===== src/rtl/aes_inv_round_ctrl_if.sv =====
// Signal bundle between the AES inverse-round sequencer and its neighbours:
// key source, key-schedule unit, block source/sink and the inverse-round datapath.
interface aes_inv_round_ctrl_if #(
  parameter int Nk = 4
);
  // Every x_valid/x_ready pair is a strict handshake. A transfer happens on a rising edge
  // where both are 1. Valid may not depend on ready, and payload is held while valid waits.
  logic [Nk*32-1:0] key_in;
  logic             key_valid;
  logic             key_ready;
  logic             ke_start;
  logic [Nk*32-1:0] ke_key;
  logic             ke_done;
  logic [127:0]     data_in;
  logic             in_valid;
  logic             in_ready;
  logic [127:0]     dp_din;
  logic             dp_load;
  logic             dp_round;
  logic             dp_final;
  logic [3:0]       rk_addr;
  logic [127:0]     dp_next;
  logic [127:0]     data_out;
  logic             out_valid;
  logic             out_ready;
  logic             busy;

  modport slave (
    input  key_in, key_valid, ke_done, data_in, in_valid, dp_next, out_ready,
    output key_ready, ke_start, ke_key, in_ready, dp_din, dp_load, dp_round, dp_final,
           rk_addr, data_out, out_valid, busy
  );

  modport master (
    output key_in, key_valid, ke_done, data_in, in_valid, dp_next, out_ready,
    input  key_ready, ke_start, ke_key, in_ready, dp_din, dp_load, dp_round, dp_final,
           rk_addr, data_out, out_valid, busy
  );
endinterface


===== src/rtl/aes_inv_round_ctrl.sv =====
// Sequencer for an iterative AES decryption datapath: key hand-off to the key-schedule unit,
// then AddRoundKey(Nr), Nr-1 inverse rounds and a final round per block, output registered.
module aes_inv_round_ctrl #(
  parameter int Nk = 4,
  parameter int Nr = Nk + 6
) (
  input  logic                      clk,
  input  logic                      rst_n,
  aes_inv_round_ctrl_if.slave       bus,
  output logic [2:0]                state_dbg
);
  typedef enum logic [2:0] {
    IDLE  = 3'd0,
    KEXP  = 3'd1,
    READY = 3'd2,
    LOAD  = 3'd3,
    ROUND = 3'd4,
    FINAL = 3'd5,
    HOLD  = 3'd6
  } state_t;

  localparam logic [3:0] NR = 4'(Nr);

  state_t           state_q, state_d;
  logic [3:0]       r_q, r_d;
  logic             ke_first_q;
  logic [Nk*32-1:0] ke_key_q;
  logic [127:0]     din_q;
  logic [127:0]     dout_q;

  logic       take_key, take_blk;
  logic       key_ready, in_ready, ke_start;
  logic       dp_load, dp_round, dp_final;
  logic [3:0] rk_addr;
  logic       out_valid, busy;

  always_ff @(posedge clk) begin
    if (!rst_n) begin
      state_q    <= IDLE;
      r_q        <= 4'd0;
      ke_first_q <= 1'b0;
      ke_key_q   <= '0;
      din_q      <= '0;
      dout_q     <= '0;
    end else begin
      state_q    <= state_d;
      r_q        <= r_d;
      ke_first_q <= take_key;
      if (take_key) ke_key_q <= bus.key_in;
      if (take_blk) din_q <= bus.data_in;
      if (state_q == FINAL) dout_q <= bus.dp_next;
    end
  end

  always_comb begin
    state_d   = state_q;
    r_d       = r_q;
    take_key  = 1'b0;
    take_blk  = 1'b0;
    key_ready = 1'b0;
    in_ready  = 1'b0;
    ke_start  = 1'b0;
    dp_load   = 1'b0;
    dp_round  = 1'b0;
    dp_final  = 1'b0;
    rk_addr   = 4'd0;
    out_valid = 1'b0;
    busy      = 1'b1;
    case (state_q)
      IDLE: begin
        busy      = 1'b0;
        key_ready = 1'b1;
        if (bus.key_valid) begin
          take_key = 1'b1;
          state_d  = KEXP;
        end
      end
      KEXP: begin
        // ke_first_q marks the cycle right after the key was taken
        ke_start = ke_first_q;
        if (bus.ke_done) state_d = READY;
      end
      READY: begin
        busy      = 1'b0;
        key_ready = 1'b1;
        in_ready  = ~bus.key_valid;
        if (bus.key_valid) begin
          take_key = 1'b1;
          state_d  = KEXP;
        end else if (bus.in_valid) begin
          take_blk = 1'b1;
          r_d      = NR - 4'd1;
          state_d  = LOAD;
        end
      end
      LOAD: begin
        dp_load = 1'b1;
        rk_addr = NR;
        state_d = ROUND;
      end
      ROUND: begin
        dp_round = 1'b1;
        rk_addr  = r_q;
        if (r_q == 4'd1) state_d = FINAL;
        else r_d = r_q - 4'd1;
      end
      FINAL: begin
        dp_final = 1'b1;
        state_d  = HOLD;
      end
      HOLD: begin
        out_valid = 1'b1;
        if (bus.out_ready) state_d = READY;
      end
      default: state_d = IDLE;
    endcase
  end

  assign bus.key_ready = key_ready;
  assign bus.in_ready  = in_ready;
  assign bus.ke_start  = ke_start;
  assign bus.ke_key    = ke_key_q;
  assign bus.dp_din    = din_q;
  assign bus.dp_load   = dp_load;
  assign bus.dp_round  = dp_round;
  assign bus.dp_final  = dp_final;
  assign bus.rk_addr   = rk_addr;
  assign bus.data_out  = dout_q;
  assign bus.out_valid = out_valid;
  assign bus.busy      = busy;
  assign state_dbg     = state_q;
endmodule

===== src/flat_wrapper.sv =====
// flat-port wrapper written by rule: the top's interface ports become plain ports
module aes_inv_round_ctrl_flat 
#(
  parameter int Nk = 4,
  parameter int Nr = Nk + 6
)
  (clk, rst_n, state_dbg, bus_key_in, bus_key_valid, bus_ke_done, bus_data_in, bus_in_valid, bus_dp_next, bus_out_ready, bus_key_ready, bus_ke_start, bus_ke_key, bus_in_ready, bus_dp_din, bus_dp_load, bus_dp_round, bus_dp_final, bus_rk_addr, bus_data_out, bus_out_valid, bus_busy);
  aes_inv_round_ctrl_if #(.Nk(Nk)) bus_i ();
  input  logic clk;
  input  logic rst_n;
  output logic [2:0] state_dbg;
  input wire logic [$bits(bus_i.key_in)-1:0] bus_key_in;
  input wire logic [$bits(bus_i.key_valid)-1:0] bus_key_valid;
  input wire logic [$bits(bus_i.ke_done)-1:0] bus_ke_done;
  input wire logic [$bits(bus_i.data_in)-1:0] bus_data_in;
  input wire logic [$bits(bus_i.in_valid)-1:0] bus_in_valid;
  input wire logic [$bits(bus_i.dp_next)-1:0] bus_dp_next;
  input wire logic [$bits(bus_i.out_ready)-1:0] bus_out_ready;
  output wire logic [$bits(bus_i.key_ready)-1:0] bus_key_ready;
  output wire logic [$bits(bus_i.ke_start)-1:0] bus_ke_start;
  output wire logic [$bits(bus_i.ke_key)-1:0] bus_ke_key;
  output wire logic [$bits(bus_i.in_ready)-1:0] bus_in_ready;
  output wire logic [$bits(bus_i.dp_din)-1:0] bus_dp_din;
  output wire logic [$bits(bus_i.dp_load)-1:0] bus_dp_load;
  output wire logic [$bits(bus_i.dp_round)-1:0] bus_dp_round;
  output wire logic [$bits(bus_i.dp_final)-1:0] bus_dp_final;
  output wire logic [$bits(bus_i.rk_addr)-1:0] bus_rk_addr;
  output wire logic [$bits(bus_i.data_out)-1:0] bus_data_out;
  output wire logic [$bits(bus_i.out_valid)-1:0] bus_out_valid;
  output wire logic [$bits(bus_i.busy)-1:0] bus_busy;
  assign bus_i.key_in = bus_key_in;
  assign bus_i.key_valid = bus_key_valid;
  assign bus_i.ke_done = bus_ke_done;
  assign bus_i.data_in = bus_data_in;
  assign bus_i.in_valid = bus_in_valid;
  assign bus_i.dp_next = bus_dp_next;
  assign bus_i.out_ready = bus_out_ready;
  assign bus_key_ready = bus_i.key_ready;
  assign bus_ke_start = bus_i.ke_start;
  assign bus_ke_key = bus_i.ke_key;
  assign bus_in_ready = bus_i.in_ready;
  assign bus_dp_din = bus_i.dp_din;
  assign bus_dp_load = bus_i.dp_load;
  assign bus_dp_round = bus_i.dp_round;
  assign bus_dp_final = bus_i.dp_final;
  assign bus_rk_addr = bus_i.rk_addr;
  assign bus_data_out = bus_i.data_out;
  assign bus_out_valid = bus_i.out_valid;
  assign bus_busy = bus_i.busy;
  aes_inv_round_ctrl #(.Nk(Nk), .Nr(Nr)) u_core (.clk(clk), .rst_n(rst_n), .bus(bus_i), .state_dbg(state_dbg));
endmodule

===== config.mk =====
export PLATFORM = ihp-sg13g2
export DESIGN_NAME = aes_inv_round_ctrl_flat
export DESIGN_NICKNAME = d
export VERILOG_FILES = /design/src/rtl/aes_inv_round_ctrl_if.sv /design/src/rtl/aes_inv_round_ctrl.sv /design/src/flat_wrapper.sv
export SDC_FILE = /design/constraint.sdc
export NUM_CORES = 1
export LEC_CHECK = 0
export ABC_AREA = 1
export BUFFER_PORTS_ARGS = -buffer_cell sg13g2_buf_4
export CAP_MARGIN = 10
export CORE_ASPECT_RATIO = 0.7
export CORE_MARGIN = 20
export CORE_UTILIZATION = 31
export DETAILED_ROUTE_END_ITERATION = 7
export PLACE_DENSITY_LB_ADDON = 0.2
export SYNTH_ARGS = -nofsm -noshare
export SYNTH_HDL_FRONTEND = slang
export SYNTH_SLANG_ARGS = --single-unit

===== constraint.sdc =====
create_clock -name clk -period 0.9 [get_ports clk]
set_input_delay 0 -clock clk [delete_from_list [all_inputs] [get_ports clk]]
set_output_delay 0 -clock clk [all_outputs]
set_load 0.02 [all_outputs]

==> results of run 1 <==
-- routing by layer --
| metal | vias to the layer above | global-route usage |
|---|---|---|
| Metal1 | 9372 | - |
| Metal2 | 8751 | 0.298 |
| Metal3 | 499 | 0.143 |
| Metal4 | 0 | 0.00568 |
| Metal5 | - | 0 |
-- final cells by class --
class	instances	area [um^2]	share of cell area
Tie cell	392	2840	0.0460
Sequential cell	392	19200	0.311
Timing Repair Buffer	1561	26800	0.434
Clock buffer	65	2950	0.0477
Inverter	401	2220	0.0359
Multi-Input combinational cell	828	7800	0.126
-- cells in the final DEF, fill, tap and decap left out, types with 5 or more instances in the layout --
master and instances:
nand2_2 10, nor2_1 7, nor2_2 8, nand3_1 6, buf_16 186, buf_8 97, tiehi 392, buf_2 50
o21ai_1 387, buf_4 786, dlygate4sd3_1 386, buf_1 121, dfrbpq_1 390, nand2_1 13, a21oi_1 342, a21oi_2 47
inv_2 5, inv_1 394
-- synth_stat cells --
| cell | n | area share |
|---|---|---|
| nor2_1 | 12 | 0.0029 |
| buf_1 | 40 | 0.0095 |
| inv_4 | 1 | 0.00036 |
| inv_2 | 1 | 0.00024 |
| buf_4 | 32 | 0.015 |
| nor3_2 | 1 | 0.00053 |
| a21oi_1 | 389 | 0.12 |
| nand2_1 | 23 | 0.0055 |
| buf_2 | 35 | 0.010 |
| nand2b_1 | 1 | 0.00030 |
| a21o_1 | 1 | 0.00042 |
| nand3_1 | 6 | 0.0018 |
| o21ai_1 | 387 | 0.11 |
| dfrbpq_1 | 392 | 0.63 |
| tiehi | 1 | 0.00024 |
| nor2_2 | 3 | 0.0011 |
| buf_8 | 25 | 0.019 |
| and3_1 | 1 | 0.00042 |
| inv_1 | 399 | 0.071 |
| nor3_1 | 4 | 0.0012 |
-- through the flow --
step / total power, mW / setup TNS, ns / worst slack [ns]
global route: 65.1 / -99.53 / -0.342
CTS: 61.0 / -66.67 / -0.282
finish: 63.1 / -66.15 / -0.261
global placement: 40.2 / -64.81 / -0.310
floorplan: 34.7 / -51.91 / -0.212
detailed placement: 40.4 / -63.54 / -0.289
-- sequential cells by signal (all words and copies together), names as in the netlist --
signal	cells
u_core.state_dbg	3
u_core.bus.ke_key	128
u_core.bus.data_out	128
u_core.r_q	4
u_core.ke_first_q	1
u_core.bus.dp_din	128
-- critical path, delay by kind of cell (launching register included) --
family	cells	cell delay (ns)
buffers and inverters	6	0.49
AOI/OAI and AO/OA	2	0.19
DFF	1	0.18
and+or+nand+nor	2	0.17
-- power groups by stage --
stage	registers [mW]	logic (mW)	clock network, mW
3_3_place_gp	28.4	11.9	0
2_1_floorplan	29.6	5.03	0
5_1_grt	28.5	19.8	16.8
3_5_place_dp	28.5	12.0	0
6_report	28.3	18.8	16.0
4_1_cts	28.3	16.6	16.1
-- final timing paths --
kind | slack [ns] | cells after the start | end | startpoint
worst max-delay path | -0.26 | 10 | u_core.bus.dp_din[96]$_SDFFE_PN0P_ | u_core.state_dbg[1]$_SDFFE_PN0P_
worst min-delay path | 0.05 | 4 | u_core.bus.ke_key[6]$_SDFFE_PN0P_ | rst_n
worst max register to register | -0.26 | 10 | u_core.bus.dp_din[96]$_SDFFE_PN0P_ | u_core.state_dbg[1]$_SDFFE_PN0P_
worst min register to register | 0.29 | 2 | u_core.bus.ke_key[16]$_SDFFE_PN0P_ | u_core.bus.ke_key[16]$_SDFFE_PN0P_
-- logic make-up after synthesis --
family,after synthesis,share of synthesized area
other cells,1,0.000238
compound gates,777,0.231
simple gates,51,0.0136
buf+inv,533,0.126
flops,392,0.629
-- repair_timing --
| item | 4_1_cts | 5_1_grt |
|---|---|---|
| setup buffers | 62 | 66 |
| endpoints found under the hold margin | 385 | 0 |
| pin swaps | 60 | 106 |
| hold buffers | 386 | 0 |
| endpoints found under the setup margin | 401 | 406 |
| gates cloned | 0 | 0 |
| gates resized for setup | 327 | 208 |
==> metrics.txt, run 1 <==
share of cells above drive strength 1 0.329; antenna violations before repair 0; first-pass GRT wire length 154000 um; Switching Fraction 0.227; DIE WIDTH 415 um; Total GRT Usage 0.108; Die Y 303 um; critical path launch point type register; total power per unit cell area 1020 nW/um^2; Max Clk Rate 861 MHz; I/O pins 789; Critical Path Max Stage Delay 0.18 ns; Longest Clk Path Bufs 3; crit path kind register to register; final worst path period share 1.29; syn avg cell area 17.4 um^2; Hold Fails Final Rpt 0; critical path cell sequence buf_2 > nand2_2 > inv_2 > nand3_1 > buf_8 > buf_16 > buf_16 > buf_16 > o21ai_1 > a21oi_2; DRC 0; Reg clk slew, reported paths 0.03 ns; # rows 68; Max Used Layer Metal4; WL Metal3 39800 um; TritonCTS clock tree done; Syn. warnings 1; initial core utilization 0.317; actual slew at the worst max-slew pin 0.187 ns; final cell count without fillers 3639; fin crit period 1.16 ns; Clk pwr share 0.253; status complete, but fails checks; Comb pwr share 0.298; max cap viols 0; failing checks setup timing; tap cell count 0; final core occ 0.642; CTS sink cnt 392; vias 18600; Num CTS Buffers 58; drt initial violations 1005; crit path DAT 1.32 ns; Switch Pwr 14.3 mW; Hold Worst Slack 0.0454 ns; Routed wire per std cell 30.4 um; internal power 48.7 mW; full die area 126000 um^2; VDD IR max 35200 uV; core area 96400 um^2; crit-path max FO 8; count of final setup violators 402; Port Buf Inserts 788; largest net degree at the start of global routing 9; Worst Skew 0.00565 ns; Worst-Skew Late Latency 0.29 ns; Initial DRT Pass Iterations 5; DP HPWL 82500 um; fin nets 4024; CP max stage cell dfrbpq_1; max-fanout violation count 0; clk root buf buf_16; vias in the first global route 18800; critical path endpoint category register; Synth-to-Final Area Change 103%; P_leak 2940 nW; synthesized cell area 30500 um^2; Synth Instances 1754; worst hold path class input port to register; Metal4 WL post-DR 4300 um; most frequent CP cell buf_16; Sequential Power Share 0.449; Max Slew Vio Count 0; Routed WL 111000 um; CP Data Required Time 1.06 ns; vias per cell 5.12; H-tree depth 3; ANT nets after route 0; RSZ-0062 raised after global routing yes; Seq/Total Area, Yosys 0.629; Worst Setup Slack, final -0.261 ns; GP Congestion 0.579; total grt overflow 0; Fill cells 4354; placed standard-cell area 46400 um^2; fin area 61800 um^2; Diodes inserted 0; dpl cells 3087; max_slew headroom 0.925; Unique masters post-synth 20; synthesized flop and latch total 392; Metal2 WL 66500 um
No activity file was read; power rests on OpenSTA's default activity.
==> inputs of run 2 (changes only) <==
Settings changed: CTS_BUF_LIST from default to sg13g2_buf_8.
==> metrics.txt, run 2 (synthesized netlist as in run 1, its figures left out) <==
Synth-to-Final Area Change 97.5%; most frequent cells in the layout buf_4, inv_1, tiehi, dfrbpq_1, o21ai_1; Total GRT Usage 0.107 (-0.000881); failing checks setup timing; max-fanout violation count 0 (unchanged); Worst-Skew Late Latency 0.33 ns (+0.04 ns); fin nets 4012 (-0.30%); critical path launch point type register; final worst path period share 1.34 (+0.0524); Reg2Reg Setup Slack -0.31 ns (-0.05 ns); Worst Setup Slack, final -0.308 ns (-0.0472 ns); CP Data Required Time 1.11 ns (+0.05 ns); GP Congestion 0.579 (unchanged); initial core utilization 0.317 (unchanged); ANT nets after route 0 (unchanged); Longest Clk Path Bufs 3 (unchanged); crit-path max FO 7 (-1); PnR Total Power 57.2 mW (-9.3%); clk root buf buf_8; worst hold path class input port to register; P_leak 2980 nW (+1.2%); core area 96400 um^2 (unchanged); max cap viols 0 (unchanged); DIE WIDTH 415 um (unchanged); vias in the first global route 18700 (-0.22%); fin crit period 1.21 ns (+0.0472 ns); Port Buf Inserts 788 (unchanged); hold_sp bus_key_valid; Hold Fails Final Rpt 0 (unchanged); DRC 0 (unchanged); Worst Skew 0.00978 ns (+0.00414 ns); H-tree depth 3 (unchanged); Initial DRT Pass Iterations 5 (unchanged); status complete, but fails checks; VDD IR max 17900 uV (-49%); share of cells above drive strength 1 0.326 (-0.00268); critical path cell sequence nor2_2 > buf_2 > nand2_2 > buf_8 > buf_16 > buf_16 > o21ai_1 > a21oi_2; critical path endpoint category register; CTS sink cnt 392 (unchanged); Fill cells 4521 (+3.8%); DP HPWL 82500 um (unchanged); total grt overflow 0 (unchanged); Hold Path End u_core.ke_first_q$_SDFF_PN0_; Die Y 303 um (unchanged); Buf/Inv on CP 4 (-2); worst flop-to-flop path endpoint u_core.bus.ke_key[68]$_SDFFE_PN0P_; antenna violations before repair 0 (unchanged); largest net degree at the start of global routing 9 (unchanged); Routed wire per std cell 30.2 um (-0.74%); RSZ-0062 raised after global routing yes; crit path DAT 1.41 ns (+0.09 ns); TritonCTS clock tree done; Critical Path Max Stage Delay 0.22 ns (+0.04 ns); total power per unit cell area 949 nW/um^2 (-7.0%); max_slew headroom 0.930 (+0.00480); drt initial violations 1097 (+9.2%); CP max stage cell dfrbpq_2; crit path kind register to register; actual slew at the worst max-slew pin 0.175 ns (-0.0120 ns); full die area 126000 um^2 (unchanged); vias 18600 (-0.20%); Max Slew Vio Count 0 (unchanged); Diodes inserted 0 (unchanged); # rows 68 (unchanged); Routed WL 109000 um (-1.0%); FF-to-FF path depth 8 (-2); Reg clk slew, reported paths 0.04 ns (about the same); Crit path max-delay family buffers and inverters; I/O pins 789 (unchanged); first-pass GRT wire length 152000 um (-0.79%); most common cell after layout, fill and taps aside buf_4; vias per cell 5.12 (about the same); Max Clk Rate 828 MHz (-3.9%); worst r2r src u_core.state_dbg[2]$_SDFFE_PN0P_; post-place setup slack -0.289 ns (unchanged); Hold Path Depth 5 (+1); most frequent CP cell buf_16; count of final setup violators 404 (+0.50%); tap cell count 0 (unchanged); Num CTS Buffers 59 (+1.7%)
[run 2: timing repair]
action,in CTS,in global routing
hold buffers,386,0
setup buffers,60,49
endpoints found under the hold margin,385,0
pin swaps,47,96
setup endpoints to repair,404,406
gates resized for setup,308,199
[run 2: tightest hold or removal path, delay by kind of cell]
kind / cells / cell delay [ns]
buffers and inverters: 3 / 0.25
and+or+nand+nor: 2 / 0.12
[run 2: worst max-delay path by stage]
| stage | startpoint | slack [ns] | depth (start not counted) | endpoint |
|---|---|---|---|---|
| after floorplan | u_core.state_dbg[2]$_SDFFE_PN0P_ | -0.21 | 8 | u_core.r_q[1]$_SDFFE_PN0P_ |
| after global placement | u_core.state_dbg[1]$_SDFFE_PN0P_ | -0.31 | 7 | u_core.bus.data_out[73]$_SDFFE_PN0P_ |
| after detailed placement | u_core.state_dbg[2]$_SDFFE_PN0P_ | -0.29 | 7 | u_core.bus.data_out[71]$_SDFFE_PN0P_ |
| after CTS | u_core.state_dbg[1]$_SDFFE_PN0P_ | -0.33 | 7 | bus_rk_addr[3] |
| after global routing | u_core.state_dbg[0]$_SDFFE_PN0P_ | -0.43 | 6 | bus_rk_addr[3] |
| final | u_core.state_dbg[2]$_SDFFE_PN0P_ | -0.31 | 8 | u_core.bus.ke_key[68]$_SDFFE_PN0P_ |
[run 2: final cells by class]
type	count	area, um^2	share of cell area
inverters	401	2220	0.0368
flip-flops and latches	392	19200	0.318
multi-input cells	828	7750	0.129
tie cells	392	2840	0.0472
clock inverters	3	29.0	0.000481
clock buffers	65	1530	0.0254
repair buffers	1548	26700	0.443
[run 2: routing by layer]
| layer | wire (um) | global-route usage | up-vias |
|---|---|---|---|
| Metal3 | 39300 | 0.142 | 544 |
| Metal1 | - | - | 9353 |
| Metal4 | 4860 | 0.00651 | 6 |
| Metal2 | 65200 | 0.295 | 8682 |
| Metal5 | 48 | 0 | - |
[run 2: where the power goes]
part | switching [mW] | internal, mW | total [mW]
combinational | 7.83 | 11.2 | 19.0
sequential | 1.01 | 27.2 | 28.2
clock | 4.61 | 5.34 | 9.95
[run 2: stage by stage]
stage | cell area (um^2) | std cells | hold WS, ns | util | TNS [ns]
after floorplan | 34300 | 2145 | 0.0994 | - | -51.91
after global placement | 46400 | 3087 | 0.163 | 0.482 | -64.81
after detailed placement | 46400 | 3087 | 0.165 | 0.482 | -63.54
after CTS | 58200 | 3600 | 0.0100 | 0.604 | -67.90
after global routing | 60300 | 3629 | 0.0474 | 0.626 | -109.54
final | 60300 | 3629 | 0.0755 | 0.626 | -77.86
